--- src/rtl/send_frame_packer.sv ---
// Packs 32-bit modulated samples into framed bytes: A5 5A, sequence, FRAME_LEN samples MSB first, checksum.
// Samples are buffered in a FIFO so the byte sink may stall without loss until the FIFO fills.
module send_frame_packer #(
  parameter int          FRAME_LEN  = 16,
  parameter int          FIFO_DEPTH = 64,
  parameter logic [7:0]  HDR0       = 8'hA5,
  parameter logic [7:0]  HDR1       = 8'h5A
) (
  input  logic                          clk,
  input  logic                          rst,
  input  logic [31:0]                   sample_in,
  input  logic                          sample_vld,
  output logic [7:0]                    tx_data,
  output logic                          tx_valid,
  input  logic                          tx_ready,
  output logic [7:0]                    frame_seq,
  output logic [$clog2(FIFO_DEPTH):0]   fifo_level,
  output logic                          overflow,
  input  logic                          ovf_clr,
  output logic                          busy,
  output logic [2:0]                    fsm_state
);

  localparam int AW  = $clog2(FIFO_DEPTH);
  localparam int LW  = AW + 1;
  localparam int SCW = (FRAME_LEN > 1) ? $clog2(FRAME_LEN) : 1;

  typedef enum logic [2:0] {
    ST_IDLE = 3'd0,
    ST_HDR0 = 3'd1,
    ST_HDR1 = 3'd2,
    ST_SEQ  = 3'd3,
    ST_DATA = 3'd4,
    ST_CSUM = 3'd5
  } state_t;

  state_t           state;
  logic [1:0]       byte_idx;
  logic [SCW-1:0]   sample_cnt;
  logic [7:0]       csum;

  logic [31:0]      mem [FIFO_DEPTH];
  logic [AW-1:0]    wr_ptr;
  logic [AW-1:0]    rd_ptr;

  logic             full;
  logic             wr_en;
  logic             drop;
  logic             fire;
  logic             pop;
  logic             last_sample;
  logic [7:0]       csum_next;
  logic [31:0]      head;
  logic [31:0]      next_head;

  // Handshake: a byte transfers on a rising edge where tx_valid & tx_ready are both high.
  // tx_valid and tx_data come straight from flops; tx_data only changes after a transfer,
  // so it holds steady through any stall, and tx_valid never depends on tx_ready in the same cycle.
  assign fire        = tx_valid && tx_ready;
  assign full        = (fifo_level == LW'(FIFO_DEPTH));
  assign wr_en       = sample_vld && !full;
  assign drop        = sample_vld && full;
  assign pop         = fire && (state == ST_DATA) && (byte_idx == 2'd3);
  assign last_sample = (sample_cnt == SCW'(FRAME_LEN - 1));
  assign csum_next   = csum + tx_data;
  assign head        = mem[rd_ptr];
  assign next_head   = mem[rd_ptr + AW'(1)];
  assign busy        = (state != ST_IDLE);
  assign fsm_state   = state;

  function automatic logic [7:0] pick(input logic [31:0] s, input logic [1:0] idx);
    logic [7:0] b;
    case (idx)
      2'd0:    b = s[31:24];
      2'd1:    b = s[23:16];
      2'd2:    b = s[15:8];
      default: b = s[7:0];
    endcase
    return b;
  endfunction

  // Storage array carries no reset; validity is tracked by the pointers and level.
  always_ff @(posedge clk) begin
    if (wr_en) mem[wr_ptr] <= sample_in;
  end

  always_ff @(posedge clk or posedge rst) begin
    if (rst) begin
      wr_ptr     <= '0;
      rd_ptr     <= '0;
      fifo_level <= '0;
      overflow   <= 1'b0;
    end else begin
      if (wr_en) wr_ptr <= wr_ptr + AW'(1);
      if (pop)   rd_ptr <= rd_ptr + AW'(1);
      case ({wr_en, pop})
        2'b10:   fifo_level <= fifo_level + LW'(1);
        2'b01:   fifo_level <= fifo_level - LW'(1);
        default: fifo_level <= fifo_level;
      endcase
      if (drop)         overflow <= 1'b1;
      else if (ovf_clr) overflow <= 1'b0;
    end
  end

  always_ff @(posedge clk or posedge rst) begin
    if (rst) begin
      state      <= ST_IDLE;
      tx_valid   <= 1'b0;
      tx_data    <= 8'h00;
      frame_seq  <= 8'h00;
      byte_idx   <= 2'd0;
      sample_cnt <= '0;
      csum       <= 8'h00;
    end else begin
      case (state)
        ST_IDLE: begin
          csum       <= 8'h00;
          byte_idx   <= 2'd0;
          sample_cnt <= '0;
          // A frame starts only once every sample it needs is already buffered.
          if (fifo_level >= LW'(FRAME_LEN)) begin
            state    <= ST_HDR0;
            tx_valid <= 1'b1;
            tx_data  <= HDR0;
          end
        end
        ST_HDR0: if (fire) begin
          state   <= ST_HDR1;
          tx_data <= HDR1;
        end
        ST_HDR1: if (fire) begin
          state   <= ST_SEQ;
          tx_data <= frame_seq;
        end
        ST_SEQ: if (fire) begin
          csum    <= csum_next;
          state   <= ST_DATA;
          tx_data <= pick(head, 2'd0);
        end
        ST_DATA: if (fire) begin
          csum <= csum_next;
          if (byte_idx == 2'd3) begin
            byte_idx <= 2'd0;
            if (last_sample) begin
              state   <= ST_CSUM;
              tx_data <= csum_next;
            end else begin
              // Head is being popped this edge, so the next byte comes from the following entry.
              sample_cnt <= sample_cnt + SCW'(1);
              tx_data    <= pick(next_head, 2'd0);
            end
          end else begin
            byte_idx <= byte_idx + 2'd1;
            tx_data  <= pick(head, byte_idx + 2'd1);
          end
        end
        ST_CSUM: if (fire) begin
          state     <= ST_IDLE;
          tx_valid  <= 1'b0;
          tx_data   <= 8'h00;
          frame_seq <= frame_seq + 8'd1;
        end
        default: begin
          state    <= ST_IDLE;
          tx_valid <= 1'b0;
        end
      endcase
    end
  end

endmodule

--- config.mk ---
export PLATFORM = asap7
export DESIGN_NAME = send_frame_packer
export DESIGN_NICKNAME = d
export VERILOG_FILES = /design/src/rtl/send_frame_packer.sv
export SDC_FILE = /design/constraint.sdc
export NUM_CORES = 2
export LEC_CHECK = 0
export BUFFER_PORTS_ARGS = -buffer_cell BUFx2_ASAP7_75t_R
export CORE_ASPECT_RATIO = 1.4
export CORE_MARGIN = 1
export CORE_UTILIZATION = 50
export CORNER = TC
export CTS_CLUSTER_DIAMETER = 25
export CTS_CLUSTER_SIZE = 28
export DETAILED_ROUTE_END_ITERATION = 8
export MAX_ROUTING_LAYER = M5
export PLACE_DENSITY = 0.68
export SETUP_SLACK_MARGIN = 5.0
export SLEW_MARGIN = 10
export SYNTH_ARGS = -nofsm -noshare
export SYNTH_HDL_FRONTEND = slang
export SYNTH_SLANG_ARGS = --single-unit
--- constraint.sdc ---
# times in ps, capacitances in fF
create_clock -name clk -period 440 [get_ports clk]
set_clock_uncertainty 5 [all_clocks]
set_input_delay 22 -clock clk [delete_from_list [all_inputs] [get_ports clk]]
set_output_delay 22 -clock clk [all_outputs]
set_load 10 [all_outputs]
Word-level counts from Yosys, hierarchy flattened --
Memories as Yosys holds them, arrays and structs flattened. Cells that the tools add are included.
Storage, ports and cells: flip-flop bits (word level) 54, latch bits 0, memory bits (writable) 2048, memory bits (read-only) 0, memories kept 1
Memory list:
- mem | depth 64, width 32, read ports 2, clocked after memory_dff 0, write ports 1, RTL line 42 | logic [31:0] mem [FIFO_DEPTH];
Operators by class: add/sub/neg operators 8, $mul 0, div/mod/pow operators 0, magnitude comparators 1, equality and inequality tests 22, shift operators 0, multiplexer cells 36, bitwise operators 1, reductions and logical operators 23
Operator list (count):
- 2-to-1 mux 8 bit | 9
- case mux 8 bit (6 select lines) | 1
- 2-to-1 mux 3 bit | 8
- case mux 8 bit (3 select lines) | 1
- case mux 3 bit (6 select lines) | 1
- != test 2 bit, second input constant | 8
- case mux 8 bit (2 select lines) | 1
- case mux 7 bit (2 select lines) | 1
- adder 6 x 1 -> 6 bit, second input constant | 2
- 2-to-1 mux 4 bit | 3
- adder 8 x 1 -> 8 bit, second input constant | 1
- adder 8 bit | 1
- case mux 4 bit (2 select lines) | 1
- AND reduction 8 bit | 1
- nonzero test 2 bit | 4
- adder 7 x 1 -> 7 bit, second input constant | 1
- == test 7 bit, second input constant | 1
- greater-or-equal comparator 7 x 5 -> 1 bit, second input constant | 1
- AND reduction 7 bit | 1
- subtractor 7 x 1 -> 7 bit, second input constant | 1
- == test 2 bit, second input constant | 3
- == test 3 x 2 -> 1 bit, second input constant | 2
- == test 3 bit, second input constant | 2
- 2-to-1 mux 1 bit | 6
- 21 further kinds | 30

Logic depth before layout (Yosys ltp) --
word-level depth 6, gate-level depth with buffers 13, gate-level depth less buffers 10

Worst setup path after synthesis --
OpenSTA, ideal clock, no wires.
path type register to register, start point register tx_data[1], end point register tx_data[6], setup time 19.0 ps, arrival 400.3 ps, slack 15.8 ps, cell stages (with the launch flop) 11, path buffers 0, clock period less this slack 424.2 ps, cells stage by stage DFFASRHQNx1 > INVx1 > FAx1 > MAJx2 > MAJx2 > MAJx2 > MAJx2 > XNOR2x2 > AO221x1 > AND3x1 > AO211x2
On the way: longest elaborated chain between the ends 5
RTL lines:
- from (decl) | RTL line 13 | output logic [7:0] tx_data,
- from (signal assigned) | RTL line 134 | tx_data <= frame_seq;
- from (signal assigned) | RTL line 139 | tx_data <= pick(head, 2'd0);
- from (signal assigned) | RTL line 147 | tx_data <= csum_next;
- adder 8 bit | RTL line 65 | assign csum_next = csum + tx_data;
- 2-to-1 mux 8 bit | RTL line 145 | if (last_sample) begin
- 2-to-1 mux 8 bit | RTL line 143 | if (byte_idx == 2'd3) begin
- 2-to-1 mux 8 bit | RTL line 141 | ST_DATA: if (fire) begin
- case mux 8 bit (6 select lines) | RTL line 116 | case (state)
Every way passes these cells. The select of a mux whose other input is x is not followed. A chain may end at the register's enable or synchronous reset.

Worst setup path after layout --
start point register rd_ptr[1], end point register tx_data[2]
On the way: longest elaborated chain between the ends 6, elaborated cells on any way between the ends 8, those cells by class add/sub (1); mux (6); memory (1)
RTL lines:
- from (decl) | RTL line 44 | logic [AW-1:0] rd_ptr;
- from (signal assigned) | RTL line 95 | if (pop) rd_ptr <= rd_ptr + AW'(1);
- adder 6 x 1 -> 6 bit | RTL line 67 | assign next_head = mem[rd_ptr + AW'(1)];
- memory (64 x 32 bit) (*)
- 2-to-1 mux 8 bit | RTL line 145
- 2-to-1 mux 8 bit | RTL line 143
- 2-to-1 mux 8 bit | RTL line 141
- case mux 8 bit (6 select lines) (*) | RTL line 116
- to (signal assigned) | RTL line 139
- to (signal assigned) | RTL line 147
- to (signal assigned) | RTL line 151 | tx_data <= pick(next_head, 2'd0);
Every way passes the cells marked *; elsewhere a longest branch is shown, timed or not. The select of a mux whose other input is x is not followed.

==> run_results.csv <==
group,metric,value,unit
clocking,clk_latency,115,ps
layout,final_util,0.5323,
yosys,netlist_area,0.001446,sq mm
placement,port_buffers,65,
routing,firstDrtPassIters,5,
power,leakage,1399,nW
routing,drt-total-wl,44130,um
global_routing,grt_pass1_wl,61350,um
yosys,synthSimpleGateAreaFrac,0.2000,
global_routing,grt_usage,0.2111,
placement,place_congestion,0.7171,
routing,avgViaCountPerCell,9.178,
floorplan,row_count,235,
timing,slew_viol_final,0,
timing,setup_viol,8,
clocking,clk_pin_slew,19,ps
yosys,synth_comb_area_leader,"compound AO/OA/AOI/OAI gates",
global_routing,grt_max_degree,65,
setup_path,crit_type,"reg -> reg",
yosys,ys.flop_type,"DFFHQNx1",
routing,drtIter0Drc,3164,
routing,wl_m3,23550,um
yosys,synth_top_area_frac,0.4131,
yosys,synth_adder_area_share,0.0009178,
timing,fmax,1.945,GHz
layout,diodes,0,
layout,ff_latch_area,617.7,sq um
clocking,cts_tree,"built",
clocking,clk_path_buf_depth,3,
routing,post_drt_wl_per_cell,3.764,um
yosys,synth-compound-area-share,0.3032,
yosys,synthDistinctLibCells,49,
layout,multi_input_area,735.6,sq um
routing,post-route-drc-count,0,
timing,fin_crit_sh,1.168,
global_routing,first_global_vias,91170,
setup_path,crit_path_end_kind,"flop",
floorplan,fp.dieH,65.62,um
floorplan,start_util,0.5017,
timing,finalHoldViolCount,0,
global_routing,grt-ovfl-total,0,
setup_path,timing.critical_path.arrival,602,ps
layout,final_cell_mix,"3054 x AO21x1, 2084 x NOR2x1, 2048 x DFFHQNx1",
yosys,postSynth.asyncResetShare,0.02569,
layout,nNetsFinal,11160,
yosys,yosys_warnings,1,
setup_path,start_kind,"flop",
placement,dp_slack,-61.02,ps
yosys,synth_area_leaders,"DFFHQNx1 41%, AO21x1 18%, NOR2x1 13%, BUFx2 5.4%, AO221x1 3.4%",
timing,holdWs,20.98,ps
timing,layout_min_cycle_time,514.1,ps
clocking,root_buffer,"BUFx16f",
yosys,ys_ff_latch,2102,
clocking,h-tree-depth,3,
floorplan,die_w,47.44,um
timing,worstMarginPinSlew,271.4,ps
yosys,syn_inst,11070,
power,ir_drop,5.662,mV
yosys,yosysTopAreaCell,"DFFHQNx1",
setup_path,crit_path_max_fanout,27,
yosys,seq_area_frac_synth,0.4273,
hold_path,hp-class,"in -> reg",
yosys,synth_area_per_cell,0.1306,sq um
setup_path,required,528,ps
layout,final_layout_size_suffix_gt1_frac,0.2254,
routing,ant_nets,0,
placement,hpwl,30000,um
layout,mostFrequentLayoutCell,"AO21x1",
layout,area_growth,6.098,%
yosys,synth_xor_area_frac,0.004216,
floorplan,die_area,0.003113,sq mm
timing,fin_setup_tns,-517.3,ps
routing,vias,107600,
run_status,run_status,"complete, but fails checks",
run_status,violations,"negative setup slack",
timing,rsz0062_at_grt,"yes",
timing,setup_ws,-74.11,ps
routing,wl_m2,14220,um
timing,slew_headroom,0.1518,
setup_path,r2r_slack,-74,ps
layout,fillers,13780,
routing,route.m4.wl,4908,um
clocking,numCtsBuffers,85,
power,p_per_area,16320,mW/mm^2
clocking,cts_sinks,2102,
floorplan,fp.coreArea,0.002882,sq mm
run,cap_violations,0,
floorplan,top_level_ports,66,
## registers in the layout (all words and copies together), names as in the netlist
signal and cells:
tx_data 8, sample_cnt 4, frame_seq 8, mem 2048, byte_idx 2, wr_ptr 6, rd_ptr 6, csum 8
fifo_level 7, overflow 1, tx_valid 1, fsm_state 3
## timing repair
action                      CTS  global route
setup endpoints to repair     8           127
hold buffers                161             0
hold endpoints to repair   1307             0
cloned                       10             1
resized for setup            77            15
setup buffers                21             8
pin swaps                    21            10
## report_power, final
group	internal, W	switching, W	total, W
logic	0.00481	0.00308	0.00789
registers	0.0110	0.00228	0.0133
clock network	0.00201	0.00186	0.00388
## kinds of logic after synthesis
kind of cell               after synthesis
AOI/OAI and AO/OA                     4341
xor gates and xnor gates                38
adders and majority gates                9
buffers and inverters                 1322
DFF                                   2102
other                                    1
and+or+nand+nor                       3255
## path summary, 6_finish.rpt
kind | from | to | cells after the start
setup / recovery | rd_ptr[1] | tx_data[2] | 12
hold / removal | sample_in[23] | mem[22][23] | 5
setup reg to reg | rd_ptr[1] | tx_data[2] | 12
hold reg to reg | mem[25][16] | mem[25][16] | 2
max in group asynchronous | rst | rd_ptr[3] | 9
min in group asynchronous | rst | overflow | 9
## cells in the mapped netlist, types with 10 or more instances
cell and n:
AND2x2 557, AND3x1 127, AO211x2 14, AO21x1 3056, AO221x1 335, AO222x2 13, AO22x1 94, AO32x1 84
AOI211x1 51, AOI21x1 53, AOI22x1 18, BUFx2 1064, BUFx3 56, BUFx6f 10, DFFASRHQNx1 54, DFFHQNx1 2048
INVx1 184, NAND2x1 165, NOR2x1 2084, NOR2x2 57, OA211x2 307, OA21x2 135, OA222x2 23, OA22x2 46
OA33x2 14, OAI21x1 57, OAI22x1 12, OR2x2 103, OR3x1 121, OR4x1 21, XNOR2x2 35
## through the flow
stage          power (W)  std cells  area [sq um]
2_1_floorplan    0.02019      11120          1448
3_3_place_gp     0.02108      11420          1472
3_5_place_dp     0.02118      11420          1472
4_1_cts          0.02494      11710          1532
5_1_grt          0.02563      11720          1534
6_report         0.02504      11720          1534
## metal layers
metal,track usage,share of wire,up-vias
M2,0.3486,0.32,60450
M3,0.3746,0.53,8253
M6,-,0,0
M5,0.03268,0.033,0
M7,-,0,-
M1,-,-,38190
M4,0.02375,0.11,699
## final cells by class
| cell class | count | share of cell area |
|---|---|---|
| repair buffers | 1048 | 0.07314 |
| multi-input cells | 7643 | 0.4797 |
| well taps | 588 | 0.01118 |
| clock buffers | 98 | 0.02526 |
| inverters | 185 | 0.005457 |
| clock inverters | 5 | 0.001046 |
| tie cells | 54 | 0.001540 |
| flip-flops and latches | 2102 | 0.4027 |
## worst max-delay path: stages, from the launching register on
cell,delay (ps)
DFFASRHQNx1,81
BUFx12,42
BUFx6f,25
BUFx12f,18
AND2x4,32
AO21x1,21
AO221x1,28
OA211x2,38
OR3x1,38
OA211x2,48
AOI211x1,29
AO211x2,41
AO21x1,20
Power figures use the tool's default switching activity.
